==> src/rtl/div_pkg.sv <==
// Shared definitions for the iterative divider: state encoding, the
// divide-by-zero quotient constant and a conditional two's-complement helper.
// Helpers operate on DIV_MAX_W bits; callers zero-extend and truncate, so
// any WIDTH up to DIV_MAX_W is supported.
package div_pkg;

  typedef enum logic [1:0] {
    IDLE = 2'd0,
    RUN  = 2'd1,
    DONE = 2'd2
  } div_state_t;

  localparam int DIV_MAX_W = 64;

  // Quotient reported for a zero divisor (all ones at any width after truncation)
  localparam logic [DIV_MAX_W-1:0] DIV_ZERO_LO = '1;

  // Two's-complement negate when neg is set; the low bits are correct for any
  // narrower operand that was zero-extended into DIV_MAX_W bits.
  function automatic logic [DIV_MAX_W-1:0] cond_negate(input logic [DIV_MAX_W-1:0] v,
                                                       input logic neg);
    return neg ? (~v + DIV_MAX_W'(1)) : v;
  endfunction

endpackage

==> src/rtl/div_lzc.sv <==
// Combinational leading-zero counter. count == WIDTH when value is zero.
module div_lzc #(
  parameter int WIDTH = 32
) (
  input  logic [WIDTH-1:0]       value,
  output logic [$clog2(WIDTH):0] count
);

  logic found;

  // Scan from the MSB, counting zeros until the first set bit
  always_comb begin
    count = '0;
    found = 1'b0;
    for (int i = WIDTH - 1; i >= 0; i--) begin
      if (!found) begin
        if (value[i]) found = 1'b1;
        else          count = count + 1'b1;
      end
    end
  end

endmodule

==> src/rtl/div_iter.sv <==
// Iterative restoring divider for DIV/DIVU: one quotient bit per cycle,
// start/busy/done handshake, divide-by-zero flag, per-op signed mode.
// Optional build macro DIV_EARLY_TERM_EN: skip the dividend's leading zeros
// so small dividends finish early (results identical, latency shorter).
import div_pkg::*;

module div_iter #(
  parameter int WIDTH = 32
) (
  input  logic             clk,
  input  logic             reset,
  input  logic             start,
  input  logic             signed_op,
  input  logic [WIDTH-1:0] srcA,
  input  logic [WIDTH-1:0] srcB,
  output logic             busy,
  output logic             done,
  output logic             div_zero,
  output logic [WIDTH-1:0] hi,
  output logic [WIDTH-1:0] lo
);

  localparam int CNT_W = $clog2(WIDTH) + 1;

  div_state_t       state;
  logic             sign_a;
  logic             sign_b;
  logic [WIDTH-1:0] divisor;
  logic [WIDTH-1:0] num;
  logic [WIDTH-1:0] rem;
  logic [WIDTH-1:0] q;
  logic [CNT_W-1:0] cnt;

  logic             sign_a_in;
  logic             sign_b_in;
  logic [WIDTH-1:0] abs_a;
  logic [WIDTH-1:0] abs_b;
  logic [WIDTH-1:0] num_init;
  logic [CNT_W-1:0] n_init;

  // Operand signs and magnitudes at accept time
  assign sign_a_in = signed_op & srcA[WIDTH-1];
  assign sign_b_in = signed_op & srcB[WIDTH-1];
  assign abs_a     = WIDTH'(cond_negate(DIV_MAX_W'(srcA), sign_a_in));
  assign abs_b     = WIDTH'(cond_negate(DIV_MAX_W'(srcB), sign_b_in));

`ifdef DIV_EARLY_TERM_EN
  logic [CNT_W-1:0] lz;

  div_lzc #(.WIDTH(WIDTH)) u_lzc (
    .value(abs_a),
    .count(lz)
  );

  // Leading zeros would only produce zero quotient bits, so shift them out up front
  assign num_init = abs_a << lz;
  assign n_init   = CNT_W'(WIDTH) - lz;
`else
  assign num_init = abs_a;
  assign n_init   = CNT_W'(WIDTH);
`endif

  // One restoring step. The partial remainder stays below the divisor, so it
  // fits WIDTH bits; only the shifted value needs the extra bit for the compare.
  logic [WIDTH:0]   rem_sh;
  logic             ge;
  logic [WIDTH-1:0] rem_nx;
  logic [WIDTH-1:0] q_nx;

  assign rem_sh = {rem, num[WIDTH-1]};
  assign ge     = rem_sh >= {1'b0, divisor};
  assign rem_nx = ge ? WIDTH'(rem_sh - {1'b0, divisor}) : rem_sh[WIDTH-1:0];
  assign q_nx   = WIDTH'({q, ge});

  // Control FSM and datapath registers; outputs are registered
  always_ff @(posedge clk or posedge reset) begin
    if (reset) begin
      state    <= IDLE;
      busy     <= 1'b0;
      done     <= 1'b0;
      div_zero <= 1'b0;
      hi       <= '0;
      lo       <= '0;
      sign_a   <= 1'b0;
      sign_b   <= 1'b0;
      divisor  <= '0;
      num      <= '0;
      rem      <= '0;
      q        <= '0;
      cnt      <= '0;
    end else begin
      done <= 1'b0;
      case (state)
        IDLE, DONE: begin
          if (start) begin
            div_zero <= 1'b0;
            sign_a   <= sign_a_in;
            sign_b   <= sign_b_in;
            divisor  <= abs_b;
            num      <= num_init;
            rem      <= '0;
            q        <= '0;
            cnt      <= n_init;
            if (srcB == '0) begin
              state    <= DONE;
              done     <= 1'b1;
              div_zero <= 1'b1;
              hi       <= srcA;
              lo       <= WIDTH'(DIV_ZERO_LO);
            end else if (n_init == '0) begin
              state <= DONE;
              done  <= 1'b1;
              hi    <= '0;
              lo    <= '0;
            end else begin
              state <= RUN;
              busy  <= 1'b1;
            end
          end else begin
            state <= IDLE;
          end
        end
        RUN: begin
          num <= num << 1;
          rem <= rem_nx;
          q   <= q_nx;
          cnt <= cnt - CNT_W'(1);
          if (cnt == CNT_W'(1)) begin
            state <= DONE;
            busy  <= 1'b0;
            done  <= 1'b1;
            lo    <= WIDTH'(cond_negate(DIV_MAX_W'(q_nx), sign_a ^ sign_b));
            hi    <= WIDTH'(cond_negate(DIV_MAX_W'(rem_nx), sign_a));
          end
        end
        default: state <= IDLE;
      endcase
    end
  end

endmodule

==> config.mk <==
export PLATFORM = asap7
export DESIGN_NAME = div_iter
export DESIGN_NICKNAME = d
export VERILOG_FILES = /design/src/rtl/div_pkg.sv /design/src/rtl/div_lzc.sv /design/src/rtl/div_iter.sv
export SDC_FILE = /design/constraint.sdc
export NUM_CORES = 1
export LEC_CHECK = 0
export BUFFER_PORTS_ARGS = -buffer_cell BUFx4_ASAP7_75t_R
export CORE_MARGIN = 1
export CORE_UTILIZATION = 45
export CORNER = WC
export CTS_CLUSTER_SIZE = 16
export DETAILED_ROUTE_END_ITERATION = 12
export GPL_ROUTABILITY_DRIVEN = 0
export PLACE_DENSITY = 0.72
export SKIP_LAST_GASP = 1
export SLEW_MARGIN = 40
export SYNTH_ARGS = -nofsm -noshare
export SYNTH_HDL_FRONTEND = slang
export SYNTH_SLANG_ARGS = --single-unit
export TNS_END_PERCENT = 1
==> constraint.sdc <==
# times in ps, capacitances in fF
create_clock -name clk -period 1139 [get_ports clk]
set_clock_uncertainty 5 [all_clocks]
set_input_delay 227.8 -clock clk [delete_from_list [all_inputs] [get_ports clk]]
set_output_delay 227.8 -clock clk [all_outputs]
set_load 2 [all_outputs]
[After elaboration in Yosys (flattened, before gate mapping)]
Cells that the tools add are included.
Storage, ports and cells
  output and inout bits: 67
  word-level logic and storage cells: 74
  input port bits: 68
  bits in registers: 204
Operators by class
  magnitude comparators: 1
  equal/unequal tests: 7
  $add $sub $neg: 6
  reductions and logical operators: 8
  muxes and demuxes: 32
  bitwise operators: 7
Operators with widths (count)
  two-way mux 32 bit: 13
  one-hot mux 32 bit (2 select lines): 4
  adder 32 x 1 -> 32 bit (second input constant): 4
  inverter 32 bit: 4
  one-hot mux 31 bit (2 select lines): 1
  >= comparator 33 x 32 -> 1 bit: 1
  zero test 32 bit: 1
  subtractor 32 bit: 1
  one-hot mux 6 bit (2 select lines): 1
  != test 2 bit (second input constant): 4
  AND reduction 4 bit: 2
  equality test 6 x 1 -> 1 bit (second input constant): 1
  two-way mux 1 bit: 6
  two-way mux 2 bit: 3
  two-way mux 6 bit: 1
  subtractor 6 x 1 -> 6 bit (second input constant): 1
  one-hot mux 1 bit (2 select lines): 2
  one-hot mux 2 bit (2 select lines): 1
  AND reduction 2 bit: 2
  AND 1 bit: 2
  equality test 2 x 1 -> 1 bit (second input constant): 1
  equality test 2 bit (second input constant): 1
  zero test 2 bit: 1
  nonzero test 2 bit: 1
  other kinds (2): 2

[Longest topological paths before layout]
Gate-level depths: netlist of run 1.
  depth in word-level cells: 7
  gate-level depth with buffers: 17
  depth with buffers taken out: 15

[Worst setup path before layout of run 1]
No wires, ideal clock.
  kind: input port to flip-flop
  from: in srcB[4]
  to: reg hi[0]
  arrival time: 1094.7 ps
  stages: 14
  buffers on the path: 3
  setup time: 34.1 ps
  slack: 5.2 ps
  cells stage by stage: OR5x1 -> OR5x1 -> OR4x1 -> OR3x1 -> OR5x1 -> OR3x1 -> OR4x1 -> OR4x1 -> AND2x2 -> INVx3 -> BUFx2 -> BUFx3 -> BUFx3 -> OA21x2
On the way
  word-level cells in the longest chain between the ends: 3
Ends and longest elaborated chain
  start, declared: RTL line div_iter.sv:15  | input logic [WIDTH-1:0] srcB,
  zero test 32 bit: RTL line div_iter.sv:104  | if (srcB == '0) begin
  != test 2 bit (no source line)
  AND reduction 4 bit (no source line)
  end signal, assigned: RTL line div_iter.sv:108  | hi <= srcA;
  end signal, assigned: RTL line div_iter.sv:133  | hi <= WIDTH'(cond_negate(DIV_MAX_W'(rem_nx), sign_a));
  end, declared: RTL line div_iter.sv:19  | output logic [WIDTH-1:0] hi,
Every way passes these cells.
A chain may end at the register's enable or synchronous reset.

[Worst setup path in the final report of run 1]
  from: reg rem[4]
  to: reg hi[20]
On the way
  word-level cells in the longest chain between the ends: 7
Ends and longest elaborated chain
  start, declared: RTL line div_iter.sv:30  | logic [WIDTH-1:0] rem;
  start signal, assigned: RTL line div_iter.sv:125  | rem <= rem_nx;
  subtractor 32 bit / >= comparator 33 x 32 -> 1 bit (equally long branches): RTL line div_iter.sv:72, div_iter.sv:71
  two-way mux 32 bit (*): RTL line div_iter.sv:72  | assign rem_nx = ge ? WIDTH'(rem_sh - {1'b0, divisor}) : rem_sh[WIDTH-1:0];
  inverter 32 bit: RTL line div_pkg.sv:22  | return neg ? (~v + DIV_MAX_W'(1)) : v;
  adder 32 x 1 -> 32 bit: RTL line div_pkg.sv:22
  two-way mux 32 bit (*): RTL line div_pkg.sv:22
  two-way mux 32 bit (*): RTL line div_iter.sv:128  | if (cnt == CNT_W'(1)) begin
  one-hot mux 32 bit (2 select lines) (*): RTL line div_iter.sv:93  | case (state)
Every way passes the cells marked *; elsewhere a longest branch is shown, timed or not. The select of a mux whose other input is x is not followed.

==> results of run 1 <==
## stage by stage
stage	worst slack, ps	std cells	hold WS, ps
6_report	126	2117	78.0
5_1_grt	110	2117	80.5
4_1_cts	140	2103	78.5
3_5_place_dp	19.2	2085	78.6
3_3_place_gp	26.2	2075	78.1
2_1_floorplan	5.17	1866	74.1
## layout by cell type (no fill, tap or decap), types with 30 or more instances in the layout
cell type and instances:
OA211x2 62, INVx1 147, OR3x1 69, XOR2x2 41
XNOR2x2 124, AND2x2 94, AOI21x1 39, AND3x1 71
OAI22x1 45, AND4x1 30, AO21x1 136, TIEHIx1 204
DFFASRHQNx1 204, BUFx4 134, NAND2x1 96, OR2x2 35
OA21x2 124
## where the power goes
part	internal [mW]	switching [mW]	total [mW]
clock network	0.0728	0.0596	0.132
logic	0.577	0.529	1.11
registers	0.287	0.0893	0.376
total	0.936	0.678	1.62
## metal layers
layer / vias to the layer above / GRT usage [%] / share of wire [%]
M4: 77 / 2.02 / 12
M5: 0 / 1.42 / 1.7
M2: 9698 / 27.2 / 38
M6: 0 / 0 / 0
M3: 1259 / 21.6 / 48
M7: - / 0 / 0
M1: 6241 / - / -
## worst max-delay path: cells and delay by family, from the launching register on
kind	cells	cell delay (ps)
AOI/OAI and AO/OA	8	430
and+or+nand+nor	4	250
DFF	1	122
buffers and inverters	1	81
xor gates and xnor gates	1	77
## logic make-up after synthesis
group	synth area share, %
AND/OR/NAND/NOR	18.8
buffers and inverters	6.72
adder cells (fa/ha/maj)	0.668
XOR/XNOR	11.7
flip-flops	34.0
AO/OA/AOI/OAI	28.1
other	0.0193
## layout make-up
cell class | instances | area (µm²) | share of cell area, %
clock buffer | 17 | 5.02 | 1.94
clock inverter | 1 | 0.0729 | 0.0282
inverter | 149 | 6.62 | 2.56
multi-input combinational | 1190 | 135 | 52.0
sequential | 204 | 77.3 | 29.9
tap | 164 | 4.78 | 1.85
tie | 204 | 8.92 | 3.45
timing repair buffer | 188 | 21.4 | 8.27
## state kept, by name, indices dropped and copies added (netlist names)
signal    flops
hi           32
num          32
sign_b        1
q            31
cnt           6
state         2
divisor      32
busy          1
div_zero      1
sign_a        1
lo           32
rem          32
done          1
## path summary, 6_finish.rpt
check | start | slack (ps) | end | cells past startpoint
worst max-delay path | rem[4]$_DFFE_PP0P_ | 126 | hi[20]$_DFFE_PP0P_ | 14
worst min-delay path | lo[13]$_DFFE_PP0P_ | 78 | lo[13]$_DFFE_PP0P_ | 1
worst max register to register | rem[4]$_DFFE_PP0P_ | 126 | hi[20]$_DFFE_PP0P_ | 14
worst min register to register | lo[13]$_DFFE_PP0P_ | 78 | lo[13]$_DFFE_PP0P_ | 1
max in group asynchronous | reset | 807 | divisor[28]$_DFFE_PP0P_ | 6
min in group asynchronous | reset | 148 | num[7]$_DFFE_PP0P_ | 3
==> impl_metrics.yaml, run 1 <==
grt:
  grt_overflow: 0
  first_global_vias: 14973
  grt_max_degree: 82
  track_usage_pct: 10.7
  grt_pass1_wl_mm: 8.27
yosys:
  ys.flop_type: "DFFASRHQNx1"
  yosysTopAreaCell: "DFFASRHQNx1"
  yosys-top-cells-area: "DFFASRHQNx1 34%, XNOR2x2 8.8%, OA21x2 5.6%, AO21x1 5.3%, BUFx2 3.7%"
  synth.distinct_cells: 41
  synth.most_common_cell: "DFFASRHQNx1"
  postSynth.asyncResetShare_pct: 100
  netlist_instances: 1663
  synthesis.area_um2: 227
  syn_avg_cell_area_um2: 0.137
  synth_warnings: 1
  ys_top_cells_by_count: "204 x DFFASRHQNx1, 148 x INVx1, 137 x AO21x1"
  synth_seq_cells: 204
  ys_seq_area_share_pct: 34.0
  synth_top_area_share_pct: 34.0
cts:
  htree_levels: 1
  root_buffer: "BUFx8"
  cts_made_buffers: 16
  path_clk_slew_ps: 22
  cts_resized: 0
  post-cts-setup-buffers: 0
  cts_hold_buf: 0
  cts_tree: "built"
  cts_sinks: 204
  cts_buffer_depth: 3
  clk_latency_ps: 121
cells_and_area:
  antennaDiodeCount: 0
  syn_to_final_growth_pct: 13.9
  design_area_um2: 259
  fillers: 2544
  fin_util_pct: 52.1
  drive_gt1_share_pct: 36.9
  nets: 2022
power:
  p_leak_nw: 2630
  report.power.total_mw: 1.62
  irDropWorstVdd_mv: 2.21
  pwr_density_cell_nw_per_um2: 6250
worst_setup_path:
  critPathKind: "reg -> reg"
  critical_path_required_ps: 1213
  worst_path_most_repeated_cell: "AO21x1"
  critPathLaunchType: "flip-flop"
  slowest_stage: "DFFASRHQNx1"
  cp-end-kind: "flip-flop"
  cpPeakStageDelay_ps: 122
  cp_cell_sequence: "XNOR2x2 -> AND2x2 -> AO32x1 -> AO21x1 -> AO21x1 -> AOI22x1 -> BUFx2 -> AO21x1 -> AND4x1 -> AND2x2 -> AND5x1 -> AO21x1 -> OA211x2 -> OA31x2"
  crit_path_max_fanout: 11
  arrival_ps: 1087
status:
  status: "finished, final reports clean"
drt:
  drtIter0Drc: 465
  wl_m3_mm: 2.62
  vias_per_cell: 8.16
  wl_per_cell_um: 2.56
  ant_nets: 0
  wl_m4_um: 632
  drt-m2-wl_mm: 2.07
  dr.pass1.iters: 4
  drc: 0
  vias: 17275
  routed_wl_mm: 5.41
timing:
  post-route-period-util_pct: 89.0
  setup_viol: 0
  tns_ps: 0
  rsz0062_at_grt: "false"
  maxSlewHeadroom_pct: 42.3
  fmax_ghz: 0.987
  report.final.slew_viol_count: 0
  worst_slew_pin_slew_ps: 185
  hold_violations: 0
  min_period_ps: 1013
die:
  fp.dieArea_um2: 599
  initial_core_util_pct: 45.8
  die_w_um: 24.5
  die_y_um: 24.5
  coreArea_um2: 496
  ios: 135
  rows: 82
min_path:
  worstHoldPathType: "reg -> reg"
placed_design:
  portBuffers: 134
  hpwl_mm: 4.15
  place_area_um2: 250
flow_run:
  maxCapViolCount: 0
(Power assumes the default switching activity.)
==> run 2, diff against run 1 <==
--- a/config.mk
+++ b/config.mk
@@ -5,14 +5,14 @@
 export SDC_FILE = /design/constraint.sdc
 export NUM_CORES = 1
 export LEC_CHECK = 0
-export BUFFER_PORTS_ARGS = -buffer_cell BUFx4_ASAP7_75t_R
 export CORE_MARGIN = 1
 export CORE_UTILIZATION = 45
 export CORNER = WC
 export CTS_CLUSTER_SIZE = 16
 export DETAILED_ROUTE_END_ITERATION = 12
+export DONT_BUFFER_PORTS = 1
 export GPL_ROUTABILITY_DRIVEN = 0
-export PLACE_DENSITY = 0.72
+export SKIP_CTS_REPAIR_TIMING = 1
 export SKIP_LAST_GASP = 1
 export SLEW_MARGIN = 40
 export SYNTH_ARGS = -nofsm -noshare
==> impl_metrics.yaml, run 2 (synthesis gave the netlist of run 1 again) <==
cells_and_area:
  syn_to_final_growth_pct: 8.52
  nets: 1898
  fillers: 2558
  seqCellArea_um2: 77.3
  drive_gt1_share_pct: 32.7
  multiInputGateArea_um2: 135
  antennaDiodeCount: 0
  final_cell_mix: "204 x DFFASRHQNx1, 204 x TIEHIx1, 147 x INVx1"
drt:
  dr.pass1.iters: 4
  drc: 0
  routed_wl_mm: 5.57
  drt-m2-wl_mm: 2.24
  vias: 16823
  ant_nets: 0
  wl_m4_um: 595
  drtIter0Drc: 374
  vias_per_cell: 8.43
  wl_per_cell_um: 2.79
  wl_m3_mm: 2.59
die:
  fp.dieArea_um2: 599
  initial_core_util_pct: 45.8
  ios: 135
  rows: 82
  die_w_um: 24.5
  die_y_um: 24.5
  coreArea_um2: 496
timing:
  fmax_ghz: 0.995
  maxSlewHeadroom_pct: 42.8
  setup_slack_ps: 134
  min_period_ps: 1005
  worst_slew_pin_slew_ps: 183
  report.final.slew_viol_count: 0
  rsz0062_at_grt: "false"
  tns_ps: 0
  setup_viol: 0
  hold_violations: 0
  post-route-period-util_pct: 88.2
placed_design:
  hpwl_mm: 4.26
  portBuffers: 0
  post-place-ws_ps: 21.9
status:
  status: "finished, final reports clean"
worst_setup_path:
  slowest_stage: "OR4x1"
  crit_path_max_fanout: 29
  critPathKind: "in -> reg"
  critical_path_required_ps: 1216
  critPathLaunchType: "primary input"
  arrival_ps: 1082
  cp_cell_sequence: "OR5x1 -> OR5x1 -> OR4x1 -> OR3x1 -> OR5x1 -> OR3x1 -> OR4x1 -> OR4x1 -> AND2x2 -> BUFx5 -> BUFx16f -> BUFx16f -> NAND2x1 -> OA31x2"
  cp-end-kind: "flip-flop"
  r2r.worst_path.cells: 14
  cpPeakStageDelay_ps: 94
grt:
  busiest_layer: "M2"
  track_usage_pct: 10.9
  first_global_vias: 14303
  grt_overflow: 0
  m3_usage_pct: 21.2
  grt_use_m4_pct: 2.84
  grt_max_degree: 77
  use_m2_pct: 27.2
  grt_pass1_wl_mm: 8.22
cts:
  cts_made_buffers: 16
  cts_buffer_depth: 3
  root_buffer: "BUFx8"
  htree_levels: 1
  clk_latency_ps: 121
  cts_sinks: 204
  cts_tree: "built"
  path_clk_slew_ps: 18
power:
  p_leak_nw: 2440
  pwr_density_cell_nw_per_um2: 6400
  irDropWorstVdd_mv: 2.01
min_path:
  worstHoldPathType: "reg -> reg"
  whs_path_depth: 1
flow_run:
  maxCapViolCount: 0
run 2: power by group:
group | switching [mW] | internal, mW | total, mW | leakage (nW)
Clock | 0.0600 | 0.0761 | 0.136 | 114
Sequential | 0.0876 | 0.287 | 0.375 | 496
Combinational | 0.524 | 0.540 | 1.07 | 1830
run 2: routing by layer:
metal | share of wire, % | vias to the layer above
M1 | - | 5995
M2 | 40 | 9655
M3 | 47 | 1068
M4 | 11 | 103
M5 | 2.7 | 2
M6 | 0 | 0
M7 | 0 | -
run 2: per-stage QoR:
step           instances  cell area [µm²]  hold slack [ps]  utilization (%)  power, mW
2_1_floorplan       1866              236             74.1                -       1.30
3_3_place_gp        1944              235             78.1             47.3       1.41
3_5_place_dp        1959              237             78.9             47.8       1.42
4_1_cts             1979              243             78.8             48.9       1.56
5_1_grt             1995              247             78.1             49.7       1.63
6_report            1995              247             77.6             49.7       1.58
run 2: cell type report:
| class | count | area share [%] |
|---|---|---|
| Clock buffer | 20 | 2.16 |
| Inverter | 149 | 2.69 |
| Multi-Input combinational cell | 1190 | 54.6 |
| Sequential cell | 204 | 31.4 |
| Tap cell | 164 | 1.94 |
| Tie cell | 204 | 3.62 |
| Timing Repair Buffer | 64 | 3.65 |
run 2: path summary, 6_finish.rpt:
check,slack [ps],end,start
worst min register to register,78,lo[17]$_DFFE_PP0P_,lo[17]$_DFFE_PP0P_
worst max-delay path,134,lo[28]$_DFFE_PP0P_,srcB[4]
worst max register to register,151,hi[21]$_DFFE_PP0P_,divisor[23]$_DFFE_PP0P_
min in group asynchronous,83,num[8]$_DFFE_PP0P_,reset
worst min-delay path,78,lo[17]$_DFFE_PP0P_,lo[17]$_DFFE_PP0P_
max in group asynchronous,806,rem[20]$_DFFE_PP0P_,reset
run 2: critical path: cells and delay by family:
kind	cells	cell delay, ps
simple gates	10	663
compound gates	1	42
buf+inv	3	136
==> run 3, diff against run 2 <==
--- a/config.mk
+++ b/config.mk
@@ -12,6 +12,7 @@
 export DETAILED_ROUTE_END_ITERATION = 12
 export DONT_BUFFER_PORTS = 1
 export GPL_ROUTABILITY_DRIVEN = 0
+export PLACE_DENSITY_LB_ADDON = 0.1
 export SKIP_CTS_REPAIR_TIMING = 1
 export SKIP_LAST_GASP = 1
 export SLEW_MARGIN = 40
==> impl_metrics.yaml, run 3 (synthesis gave the netlist of run 1 again) <==
placed_design:
  placed_cells: 1965
  hpwl_mm: 4.35
  post-place-ws_ps: 27.1
  portBuffers: 0
  place_area_um2: 239
cts:
  clk_latency_ps: 121
  root_buffer: "BUFx8"
  cts_tree: "built"
  cts_sinks: 204
  cts_made_buffers: 16
  path_clk_slew_ps: 20
  cts_buffer_depth: 3
  htree_levels: 1
worst_setup_path:
  r2r-start: "rem[4]$_DFFE_PP0P_"
  critPathKind: "in -> reg"
  cp-startpoint: "srcB[4]"
  cp-end-kind: "flip-flop"
  critical_path_required_ps: 1239
  cp_cell_sequence: "OR5x1 -> OR5x1 -> OR4x1 -> OR3x1 -> OR5x1 -> OR3x1 -> OR4x1 -> OR4x1 -> AND2x2 -> BUFx5 -> BUFx16f -> BUFx16f -> AO21x1 -> AO21x1 -> OA21x2"
  arrival_ps: 1113
  critPathLaunchType: "primary input"
  crit_path_max_fanout: 25
  cpPeakStageDelay_ps: 90
  slowest_stage: "OR4x1"
die:
  coreArea_um2: 496
  rows: 82
  die_y_um: 24.5
  die_w_um: 24.5
  fp.dieArea_um2: 599
  initial_core_util_pct: 45.8
  ios: 135
grt:
  grt_pass1_wl_mm: 8.33
  grt_max_degree: 74
  first_global_vias: 14106
  grt_overflow: 0
  track_usage_pct: 11.1
power:
  pwr_density_cell_nw_per_um2: 6420
  irDropWorstVdd_mv: 1.82
  report.power.total_mw: 1.58
  p_leak_nw: 2440
drt:
  wl_m3_mm: 2.70
  vias: 16620
  vias_per_cell: 8.34
  wl_per_cell_um: 2.83
  wl_m4_um: 571
  dr.pass1.iters: 5
  routed_wl_mm: 5.64
  drtIter0Drc: 469
  drt-m2-wl_mm: 2.23
  drc: 0
  ant_nets: 0
timing:
  post-route-period-util_pct: 88.9
  report.final.slew_viol_count: 0
  setup_viol: 0
  rsz0062_at_grt: "false"
  worst_slew_pin_slew_ps: 181
  min_period_ps: 1012
  setup_slack_ps: 127
  maxSlewHeadroom_pct: 43.4
  tns_ps: 0
  fmax_ghz: 0.988
  hold_violations: 0
cells_and_area:
  finalNonFillerCells: 1994
  antennaDiodeCount: 0
  nets: 1897
  syn_to_final_growth_pct: 8.65
  design_area_um2: 247
  final_cell_mix: "204 x DFFASRHQNx1, 204 x TIEHIx1, 147 x INVx1"
  drive_gt1_share_pct: 32.7
status:
  status: "finished, final reports clean"
flow_run:
  maxCapViolCount: 0
min_path:
  hp-start: "num[22]$_DFFE_PP0P_"
  worstHoldPathType: "reg -> reg"
-- run 3: changes by cell type in the layout (fill, tap and decap cells not counted), moves of 3 or more --
cell	delta
BUFx6f	-4
BUFx2	+3
BUFx12	-5
BUFx16f	+4
BUFx3	-4
-- run 3: where the power goes --
part,leakage [nW],switching (mW),internal [mW],total [mW]
clock network,114,0.0593,0.0761,0.136
logic,1830,0.529,0.543,1.07
registers,496,0.0873,0.287,0.374
total,2440,0.676,0.906,1.58
-- run 3: final timing paths --
path / endpoint / slack [ps] / cells after the start
min in group asynchronous: num[8]$_DFFE_PP0P_ / 78 / 1
min: num[23]$_DFFE_PP0P_ / 77 / 1
min reg2reg: num[23]$_DFFE_PP0P_ / 77 / 1
max in group asynchronous: rem[22]$_DFFE_PP0P_ / 765 / 5
max reg2reg: hi[21]$_DFFE_PP0P_ / 131 / 14
max: hi[15]$_DFFE_PP0P_ / 127 / 15
-- run 3: cell type report --
class / count / area (µm²)
fill: 2613 / 249
multi-input combinational: 1190 / 135
sequential: 204 / 77.3
timing repair buffer: 63 / 9.26
tie: 204 / 8.92
inverter: 149 / 6.62
clock buffer: 20 / 5.34
tap: 164 / 4.78
-- run 3: through the flow --
stage                     hold WS, ps  utilization, %
final                            76.5            49.7
after global routing             71.1            49.7
after CTS                        78.0            49.2
after detailed placement         78.9            48.1
after global placement           78.1            47.3
after floorplan                  74.1               -
-- run 3: metal layers --
metal	vias up	track usage [%]
M1	5993	-
M2	9524	27.7
M3	985	22.2
M4	116	2.70
M5	2	1.84
M6	0	0
M7	-	0
-- run 3: critical path: cells and delay by family --
kind | cells | cell delay [ps]
compound gates | 3 | 97
simple gates | 9 | 638
buf+inv | 3 | 134
